File: config.mk
export PLATFORM = ihp-sg13g2
export DESIGN_NAME = phase_loader
export DESIGN_NICKNAME = d
export VERILOG_FILES = /design/src/rtl/phase_pkg.sv /design/src/rtl/gap_timer.sv /design/src/rtl/phase_loader.sv
export SDC_FILE = /design/constraint.sdc
export NUM_CORES = 1
export LEC_CHECK = 0
export ABC_AREA = 1
export BUFFER_PORTS_ARGS = -buffer_cell sg13g2_buf_2
export CORE_ASPECT_RATIO = 2
export CORE_UTILIZATION = 40
export CTS_CLUSTER_DIAMETER = 150
export DETAILED_ROUTE_END_ITERATION = 8
export PLACE_DENSITY = 0.57
export SETUP_SLACK_MARGIN = 0.2
export SLEW_MARGIN = 20
export SYNTH_ARGS = -nofsm -noshare
export SYNTH_HDL_FRONTEND = slang
export SYNTH_SLANG_ARGS = --single-unit
File: constraint.sdc
create_clock -name clock_slow -period 1.6 [get_ports clock_slow]
set_input_delay 0.16 -clock clock_slow [delete_from_list [all_inputs] [get_ports clock_slow]]
set_output_delay 0.16 -clock clock_slow [all_outputs]
set_load 0.005 [all_outputs]
File: src/rtl/phase_pkg.sv
// phase_pkg: shared constants, state type and saturating counter helper for phase_loader
package phase_pkg;
    localparam int PHASE_W = 7;
    localparam logic [7:0] SYNC_BYTE = 8'hFF;
    typedef enum logic [1:0] {IDLE, LOAD, CHECK} state_t;
    function automatic logic [7:0] sat_inc(input logic [7:0] v);
        return v + {7'd0, v != 8'hFF};
    endfunction
endpackage

File: src/rtl/gap_timer.sv
// gap_timer: counts idle cycles inside a frame; expired pulses when the gap reaches TIMEOUT_CYCLES
module gap_timer #(
    parameter int TIMEOUT_CYCLES = 10000
) (
    input  logic clock_slow,
    input  logic reset,
    input  logic clear,
    input  logic enable,
    output logic expired
);
    localparam int CW = $clog2(TIMEOUT_CYCLES + 1);
    localparam logic [CW-1:0] LAST = CW'(TIMEOUT_CYCLES - 1);
    logic [CW-1:0] count;
    // fires in the cycle whose edge would make the count reach TIMEOUT_CYCLES; a byte wins
    assign expired = enable && !clear && count == LAST;
    always_ff @(posedge clock_slow) begin
        if (reset || clear || !enable || expired) count <= '0;
        else count <= count + 1'b1;
    end
endmodule

File: src/rtl/phase_loader.sv
// phase_loader: frames and checksums a byte stream into per-channel phase words, committing all at once
module phase_loader
    import phase_pkg::*;
#(
    parameter int NUM_CHANNELS   = 16,
    parameter int TIMEOUT_CYCLES = 10000
) (
    input  logic                              clock_slow,
    input  logic                              reset,
    input  logic                              rx_valid,
    input  logic [7:0]                        rx_data,
    output logic [PHASE_W*NUM_CHANNELS-1:0]   phase_shift_flat,
    output logic                              apply_shift,
    output logic                              frame_ok,
    output logic                              frame_err,
    output logic [7:0]                        err_count,
    output logic                              busy
);
    localparam int IW = NUM_CHANNELS > 1 ? $clog2(NUM_CHANNELS) : 1;
    localparam logic [IW-1:0] LAST_IDX = IW'(NUM_CHANNELS - 1);
    state_t state;
    logic [IW-1:0] index;
    logic [PHASE_W-1:0] xor_acc;
    logic [PHASE_W-1:0] stage [NUM_CHANNELS];
    logic expired;
    gap_timer #(.TIMEOUT_CYCLES(TIMEOUT_CYCLES)) u_gap (
        .clock_slow(clock_slow),
        .reset(reset),
        .clear(rx_valid),
        .enable(state != IDLE),
        .expired(expired)
    );
    always_ff @(posedge clock_slow) begin
        if (reset) begin
            state <= IDLE;
            index <= '0;
            xor_acc <= '0;
            phase_shift_flat <= '0;
            apply_shift <= 1'b0;
            frame_ok <= 1'b0;
            frame_err <= 1'b0;
            err_count <= '0;
            busy <= 1'b0;
            for (int k = 0; k < NUM_CHANNELS; k++) stage[k] <= '0;
        end else begin
            apply_shift <= 1'b0;
            frame_ok <= 1'b0;
            frame_err <= 1'b0;
            if (rx_valid) begin
                if (rx_data == SYNC_BYTE) begin
                    // a SYNC inside a frame aborts it and starts the next one immediately
                    if (state != IDLE) begin
                        frame_err <= 1'b1;
                        err_count <= sat_inc(err_count);
                    end
                    state <= LOAD;
                    busy <= 1'b1;
                    index <= '0;
                    xor_acc <= '0;
                end else if (state == IDLE) begin
                    state <= IDLE;
                end else if (rx_data[7]) begin
                    frame_err <= 1'b1;
                    err_count <= sat_inc(err_count);
                    state <= IDLE;
                    busy <= 1'b0;
                end else if (state == LOAD) begin
                    stage[index] <= rx_data[PHASE_W-1:0];
                    xor_acc <= xor_acc ^ rx_data[PHASE_W-1:0];
                    index <= index + 1'b1;
                    if (index == LAST_IDX) state <= CHECK;
                end else begin
                    if (rx_data[PHASE_W-1:0] == xor_acc) begin
                        for (int k = 0; k < NUM_CHANNELS; k++)
                            phase_shift_flat[PHASE_W*k +: PHASE_W] <= stage[k];
                        apply_shift <= 1'b1;
                        frame_ok <= 1'b1;
                    end else begin
                        frame_err <= 1'b1;
                        err_count <= sat_inc(err_count);
                    end
                    state <= IDLE;
                    busy <= 1'b0;
                end
            end else if (expired) begin
                frame_err <= 1'b1;
                err_count <= sat_inc(err_count);
                state <= IDLE;
                busy <= 1'b0;
            end
        end
    end
endmodule

==> results.py, run 1 <==
metrics = {
    "sta": {
        "timing.fmax_mhz": 756,
        "final-max-slew-violation-count": 0,
        "final-setup-viol-count": 0,
        "fanout_violations": 0,
        "report.final.hold_viol_count": 0,
        "final.hold.worst_slack_ns": 0.0735,
        "slew_headroom_pct": 85.2,
        "layout_worst_path_cycle_share_pct": 82.7,
        "rsz0062_at_grt": "true",
        "tightestPinTransition_ns": 0.372,
        "finalClockSkew_ns": 0.00559,
        "finalCriticalPeriod_ns": 1.32,
        "timing.setup.tns_ns": 0,
    },
    "clock_network": {
        "cts_buffer_depth": 3,
        "cts_tree": "built",
        "h_tree_levels": 3,
        "cts_inserted_buffers": 42,
        "clock-sinks": 262,
        "clock_latency_on_the_worst_skew_pair_ns": 0.26,
        "ctsHoldBuffers": 0,
        "cts_clock_pin_slew_for_the_worst_setup_and_hold_paths_ns": 0.03,
        "library_cell_used_as_clock_root_buffer": "sg13g2_buf_16",
    },
    "final_layout": {
        "design.final.nets": 1640,
        "ff_latch_area_um2": 12800,
        "nFillCells": 2848,
        "area_delta_synth_final_pct": 29.6,
        "footprint_of_the_multi_input_gates_um2": 5760,
        "final_layout_size_suffix_gt1_share_pct": 16.7,
        "num_antenna_cells": 0,
    },
    "worst_setup_path": {
        "cp_num_buf_inv": 4,
        "critical-path-slowest-cell": "sg13g2_dfrbpq_1",
        "critPathTopFamily": "buffers and inverters",
        "crit_path_cell_trace": "xnor2_1 -> nand2_1 -> nor2_1 -> nand2_2 -> nor2_2 -> buf_2 -> buf_8 -> buf_1 -> buf_1 -> a21oi_1",
        "critical_path_max_stage_delay_ns": 0.19,
        "cp_data_arrival_time_ns": 1.46,
        "critPathLaunchType": "flop",
        "critical-path-top-cell-by-count": "sg13g2_buf_1",
        "crit_type": "reg2reg",
        "cp_max_fo": 8,
        "worstSetupEndpointType": "flop",
        "critical_path_required_ns": 1.74,
    },
    "outcome": {
        "outcome": "completed",
    },
    "grt": {
        "overflow": 0,
        "grt_pass1_vias": 8961,
        "grt_max_degree": 9,
        "antenna_violations_before_repair": 0,
        "grt_first_pass_wirelength_um": 60000,
        "gr-usage-all-layers_pct": 7.71,
    },
    "synth": {
        "seq_area_frac_synth_pct": 64.2,
        "synth_cells": 1137,
        "yosys_synthesis_warning_count": 1,
        "yosys.area_share.simple_pct": 11.2,
        "ys_seq_elements": 262,
        "yosys.cell_types.count": 30,
        "multiplexer_share_of_the_synthesized_area_pct": 0,
        "syn_avg_cell_area_um2": 17.6,
        "post_synth_xor_area_fraction_pct": 0.581,
        "largest_family_of_logic_cells_by_synthesized_area": "compound AO/OA/AOI/OAI gates",
        "synth-compound-area-share_pct": 16.9,
        "syn-cell-area_um2": 20000,
    },
    "floorplan": {
        "die_width_um": 193,
        "io_pins": 135,
        "die_y_extent_um": 351,
        "coreArea_um2": 49400,
        "initial_core_util_pct": 40.5,
        "tapcell.inserted": 0,
        "die-area_um2": 67800,
        "fp-row-count": 83,
    },
    "routing": {
        "detail_route.wirelength_um": 39200,
        "drt_pass1_iterations": 4,
        "initial_drc_count": 281,
        "wl_metal4_um": 467,
        "metal3_wirelength_um": 16500,
        "detail_route.wl_per_cell_um": 24.0,
        "drc_errors": 0,
        "detailroute.via_count": 8458,
        "topRoutingLayerUsed": "Metal5",
        "ant_nets": 0,
        "routed_via_density": 5.17,
        "detail_route.wirelength.metal2_um": 22300,
    },
    "place": {
        "final_replace_weighted_congestion": 0.500,
        "place_hpwl_um": 30100,
        "port_buffers": 134,
    },
    "power_and_ir_drop": {
        "ir_worst_vdd_uv": 20400,
        "leakagePower_nw": 1600,
        "power.density_cell_area_nw_per_um2": 604,
    },
    "min_path": {
        "min_path_type": "in2reg",
    },
    "job": {
        "maxcap_viol_count": 0,
    },
}
-- cells in the mapped netlist --
library cell,number,share of area [%]
sg13g2_inv_4,1,0.054
sg13g2_nor4_1,1,0.054
sg13g2_buf_4,2,0.15
sg13g2_nor2_1,51,1.9
sg13g2_nand2_1,150,5.4
sg13g2_nor3_1,17,0.77
sg13g2_nor3_2,2,0.16
sg13g2_nand2b_1,3,0.14
sg13g2_nand2b_2,1,0.073
sg13g2_buf_2,24,1.1
sg13g2_a21oi_1,131,5.9
sg13g2_dfrbpq_1,262,64
sg13g2_tiehi,1,0.036
sg13g2_and2_1,1,0.045
sg13g2_nand3b_1,3,0.19
sg13g2_inv_2,10,0.36
sg13g2_nor4_2,1,0.11
sg13g2_a21oi_2,1,0.073
sg13g2_nand2_2,3,0.16
sg13g2_xnor2_1,8,0.58
sg13g2_nor2b_1,11,0.50
sg13g2_buf_8,3,0.35
sg13g2_nand3_1,7,0.32
sg13g2_buf_1,26,0.94
sg13g2_o21ai_1,238,11
sg13g2_a22oi_1,1,0.054
sg13g2_nand4_1,3,0.16
sg13g2_nor2b_2,7,0.44
sg13g2_nor2_2,14,0.76
sg13g2_inv_1,154,4.2
-- final timing paths --
kind	cells after the start	start	slack (ns)	to
min reg2reg	2	stage[0][2]$_SDFFCE_PN0P_	0.28	phase_shift_flat[2]$_SDFFE_PP0P_
max reg2reg	10	xor_acc[6]$_SDFFE_PP0P_	0.28	phase_shift_flat[24]$_SDFFE_PP0P_
max	10	xor_acc[6]$_SDFFE_PP0P_	0.28	phase_shift_flat[24]$_SDFFE_PP0P_
min	2	reset	0.07	busy$_SDFFE_PP0P_
-- logic make-up (layout without fill, tap and decap cells) --
kind of cell	count (synthesis)	after routing
AO/OA/AOI/OAI	371	371
other	1	262
XOR/XNOR	8	8
buffers and inverters	220	457
flip-flops	262	262
AND/OR/NAND/NOR	275	275
-- state kept, by name (all words and copies together), names as in the netlist --
signal and flops:
frame_err 1, stage 112, busy 1, u_gap.count 14
err_count 8, frame_ok 1, index 4, xor_acc 7
phase_shift_flat 112, state 2
-- where the power goes --
group / internal [mW] / switching (mW)
Sequential: 8.88 / 0.00203
Combinational: 0.0513 / 0.216
Clock: 4.45 / 2.05
Total: 13.4 / 2.26
-- final cells by class --
type / instances / area share, %
tie: 262 / 7.33
clock inverter: 1 / 0.0280
timing repair buffer: 242 / 8.79
inverter: 165 / 3.56
sequential: 262 / 49.5
clock buffer: 49 / 8.57
multi-input combinational: 654 / 22.2
-- cell usage in the layout, fill, tap and decap left out, types with 12 or more instances in the layout --
cell and n:
sg13g2_buf_2 156, sg13g2_nor3_1 17, sg13g2_nor2_1 48, sg13g2_tiehi 262
sg13g2_inv_1 153, sg13g2_buf_16 49, sg13g2_inv_2 12, sg13g2_buf_1 68
sg13g2_nand2_1 148, sg13g2_o21ai_1 238, sg13g2_buf_8 12, sg13g2_dfrbpq_1 262
sg13g2_nor2_2 17, sg13g2_a21oi_1 131
-- metrics by stage --
step	setup slack [ns]	area (um^2)	power, mW	std cells	util, %
detailed placement	0.109	23500	9.21	1574	47.6
floorplan	0.503	21900	9.11	1398	-
global route	0.150	25900	16.0	1635	52.5
CTS	0.204	25700	15.7	1624	52.1
finish	0.276	25900	15.6	1635	52.5
global placement	0.164	23500	9.21	1574	47.6
-- worst register-to-register path: cells and delay by family (launching register included) --
family / cells / stage delay, ns
and+or+nand+nor: 4 / 0.35
DFF: 1 / 0.19
AOI/OAI and AO/OA: 1 / 0.08
xor gates and xnor gates: 1 / 0.11
buffers and inverters: 4 / 0.46
-- metal layers --
layer / GRT usage, % / up-vias
Metal1: - / 4640
Metal2: 19.7 / 3755
Metal3: 11.8 / 61
Metal4: 0 / 2
Metal5: 0 / -
-- timing repair --
action	CTS	global route
resized for setup	2	29
endpoints found under the setup margin	62	150
pin swaps	0	10
setup buffers	0	11
Note: power is estimated with default switching activity, not from simulation.
==> inputs of run 2 (changes only) <==
- clock period: 1.6 -> 1.37 ns (I/O delays scaled with it)
==> run 2 against run 1 <==
Worst hold slack better by 0.024 ns. Sequential cell count unchanged. Die area is the same. Sequential power is 17% higher. Clock-buffer cell count unchanged. Combinational power rose by 24%. Critical path type unchanged. Highest routed layer unchanged.
==> results.py, run 2 (synthesized netlist as in run 1, its figures left out) <==
metrics = {
    "final_layout": {
        "mostFrequentLayoutCell": "sg13g2_tiehi",
        "finalCoreUtilization_pct": 54.7,
        "ff_latch_area_um2": 12900,
        "nFillCells": 2772,
        "biggestRegsByFlops": "phase_shift_flat (112), stage (112), u_gap.count (14)",
        "num_antenna_cells": 0,
        "postLayoutCellArea_um2": 27000,
        "final_layout_size_suffix_gt1_share_pct": 24.2,
        "footprint_of_the_multi_input_gates_um2": 6080,
        "area_delta_synth_final_pct": 35.1,
        "final_cell_mix": "sg13g2_tiehi, sg13g2_dfrbpq_1, sg13g2_o21ai_1",
        "design.final.nets": 1678,
    },
    "routing": {
        "drt_pass1_iterations": 6,
        "detail_route.wirelength_um": 40400,
        "detailroute.via_count": 8688,
        "detail_route.wl_per_cell_um": 24.2,
        "initial_drc_count": 328,
        "routed_via_density": 5.19,
        "ant_nets": 0,
        "drc_errors": 0,
    },
    "sta": {
        "final-max-slew-violation-count": 0,
        "report.final.hold_viol_count": 0,
        "final.hold.worst_slack_ns": 0.0980,
        "fanout_violations": 0,
        "layout_worst_path_cycle_share_pct": 89.9,
        "finalCriticalPeriod_ns": 1.23,
        "finalClockSkew_ns": 0.00820,
        "final-setup-viol-count": 0,
        "timing.fmax_mhz": 812,
        "slew_headroom_pct": 87.2,
        "rsz0062_at_grt": "true",
        "tightestPinTransition_ns": 0.322,
    },
    "worst_setup_path": {
        "crit_type": "reg2reg",
        "cp_num_buf_inv": 3,
        "crit_path_cell_trace": "xnor2_1 -> nand2_1 -> nor2_2 -> nand2_2 -> nor2_2 -> buf_8 -> buf_16 -> buf_4 -> o21ai_1 -> a21oi_1",
        "critical_path_max_stage_delay_ns": 0.19,
        "endpoint_of_the_most_critical_register_to_register_path": "phase_shift_flat[67]$_SDFFE_PP0P_",
        "worstRegToRegCells": 10,
        "cp_data_arrival_time_ns": 1.36,
        "critPathLaunchType": "flop",
        "critical_path_required_ns": 1.50,
        "worstSetupEndpointType": "flop",
        "reg2reg_setup_slack_ns": 0.14,
        "critical-path-slowest-cell": "sg13g2_dfrbpq_1",
        "startpoint_of_the_worst_register_to_register_path": "xor_acc[4]$_SDFFE_PP0P_",
        "critPathTopFamily": "simple AND/OR/NAND/NOR gates",
        "cp_max_fo": 8,
        "critical-path-top-cell-by-count": "sg13g2_nor2_2",
    },
    "clock_network": {
        "ctsHoldBuffers": 0,
        "cts_buffer_depth": 3,
        "library_cell_used_as_clock_root_buffer": "sg13g2_buf_16",
        "cts_clock_pin_slew_for_the_worst_setup_and_hold_paths_ns": 0.03,
        "clock_latency_on_the_worst_skew_pair_ns": 0.27,
        "h_tree_levels": 3,
        "clock-sinks": 262,
        "cts_tree": "built",
        "cts_inserted_buffers": 42,
    },
    "power_and_ir_drop": {
        "power.density_cell_area_nw_per_um2": 677,
        "ir_worst_vdd_uv": 8770,
        "leakagePower_nw": 1550,
        "total_power_mw": 18.3,
    },
    "grt": {
        "antenna_violations_before_repair": 0,
        "grt_pass1_vias": 9043,
        "grt_max_degree": 9,
        "grt_first_pass_wirelength_um": 61800,
        "overflow": 0,
        "gr-usage-all-layers_pct": 7.95,
    },
    "floorplan": {
        "die_y_extent_um": 351,
        "die_width_um": 193,
        "tapcell.inserted": 0,
        "coreArea_um2": 49400,
        "die-area_um2": 67800,
        "fp-row-count": 83,
        "initial_core_util_pct": 40.5,
        "io_pins": 135,
    },
    "min_path": {
        "hold_start": "reset",
        "worstHoldPathCells": 2,
        "worst_hold_path.endpoint": "index[3]$_SDFFE_PP0P_",
        "min_path_type": "in2reg",
    },
    "place": {
        "place_hpwl_um": 30600,
        "final_replace_weighted_congestion": 0.495,
        "port_buffers": 134,
        "detailed_place.area_um2": 23700,
    },
    "outcome": {
        "outcome": "completed",
    },
    "job": {
        "maxcap_viol_count": 0,
    },
}
[run 2: cell types whose count changed in the layout (fill, tap and decap cells not counted), moves of 6 or more]
cell / previous run / this run
sg13g2_nand2_2: 5 / 66
sg13g2_buf_8: 12 / 24
sg13g2_buf_1: 68 / 78
sg13g2_nor2_2: 17 / 31
sg13g2_inv_1: 153 / 143
sg13g2_nor2_1: 48 / 34
sg13g2_dfrbpq_1: 262 / 252
sg13g2_dfrbpq_2: 0 / 10
sg13g2_nand2_1: 148 / 87
sg13g2_buf_4: 6 / 12
[run 2: worst max path at each step]
stage / start / end / slack [ns] / cells after the start
floorplan: xor_acc[5]$_SDFFE_PP0P_ / phase_shift_flat[0]$_SDFFE_PP0P_ / 0.27 / 10
global placement: rx_data[6] / phase_shift_flat[13]$_SDFFE_PP0P_ / 0.06 / 11
detailed placement: rx_data[4] / phase_shift_flat[72]$_SDFFE_PP0P_ / -0.06 / 12
CTS: xor_acc[2]$_SDFFE_PP0P_ / phase_shift_flat[70]$_SDFFE_PP0P_ / 0.12 / 11
global route: xor_acc[3]$_SDFFE_PP0P_ / phase_shift_flat[67]$_SDFFE_PP0P_ / 0.06 / 10
finish: xor_acc[4]$_SDFFE_PP0P_ / phase_shift_flat[67]$_SDFFE_PP0P_ / 0.14 / 10
[run 2: where the power goes]
| group | switching (mW) | internal [mW] |
|---|---|---|
| Sequential | 0.00224 | 10.4 |
| Clock | 2.39 | 5.20 |
| Combinational | 0.266 | 0.0671 |
| Total | 2.66 | 15.6 |
[run 2: what timing repair did]
item                       CTS  global route
resized for setup           71           116
hold endpoints to repair     0             0
setup buffers               13            16
pin swaps                   26            34
setup endpoints to repair  211           245
[run 2: area by class of cell]
| class | instances | share of cell area (%) |
|---|---|---|
| repair buffers | 280 | 11.1 |
| clock inverters | 1 | 0.0269 |
| clock buffers | 49 | 8.23 |
| multi-input cells | 654 | 22.5 |
| tie cells | 262 | 7.04 |
| flip-flops and latches | 262 | 47.6 |
| inverters | 165 | 3.55 |
[run 2: through the flow]
step | setup TNS [ns] | setup slack, ns | instances
floorplan | 0 | 0.273 | 1398
global placement | 0 | 0.0568 | 1593
detailed placement | -0.207 | -0.0588 | 1594
CTS | 0 | 0.120 | 1657
global route | 0 | 0.0579 | 1673
finish | 0 | 0.139 | 1673
[run 2: metal layers]
metal	routed length [um]	vias to the layer above	GRT usage (%)
Metal1	-	4735	-
Metal2	22900	3846	20.6
Metal3	16700	105	11.9
Metal4	832	2	0.103
Metal5	7	-	0
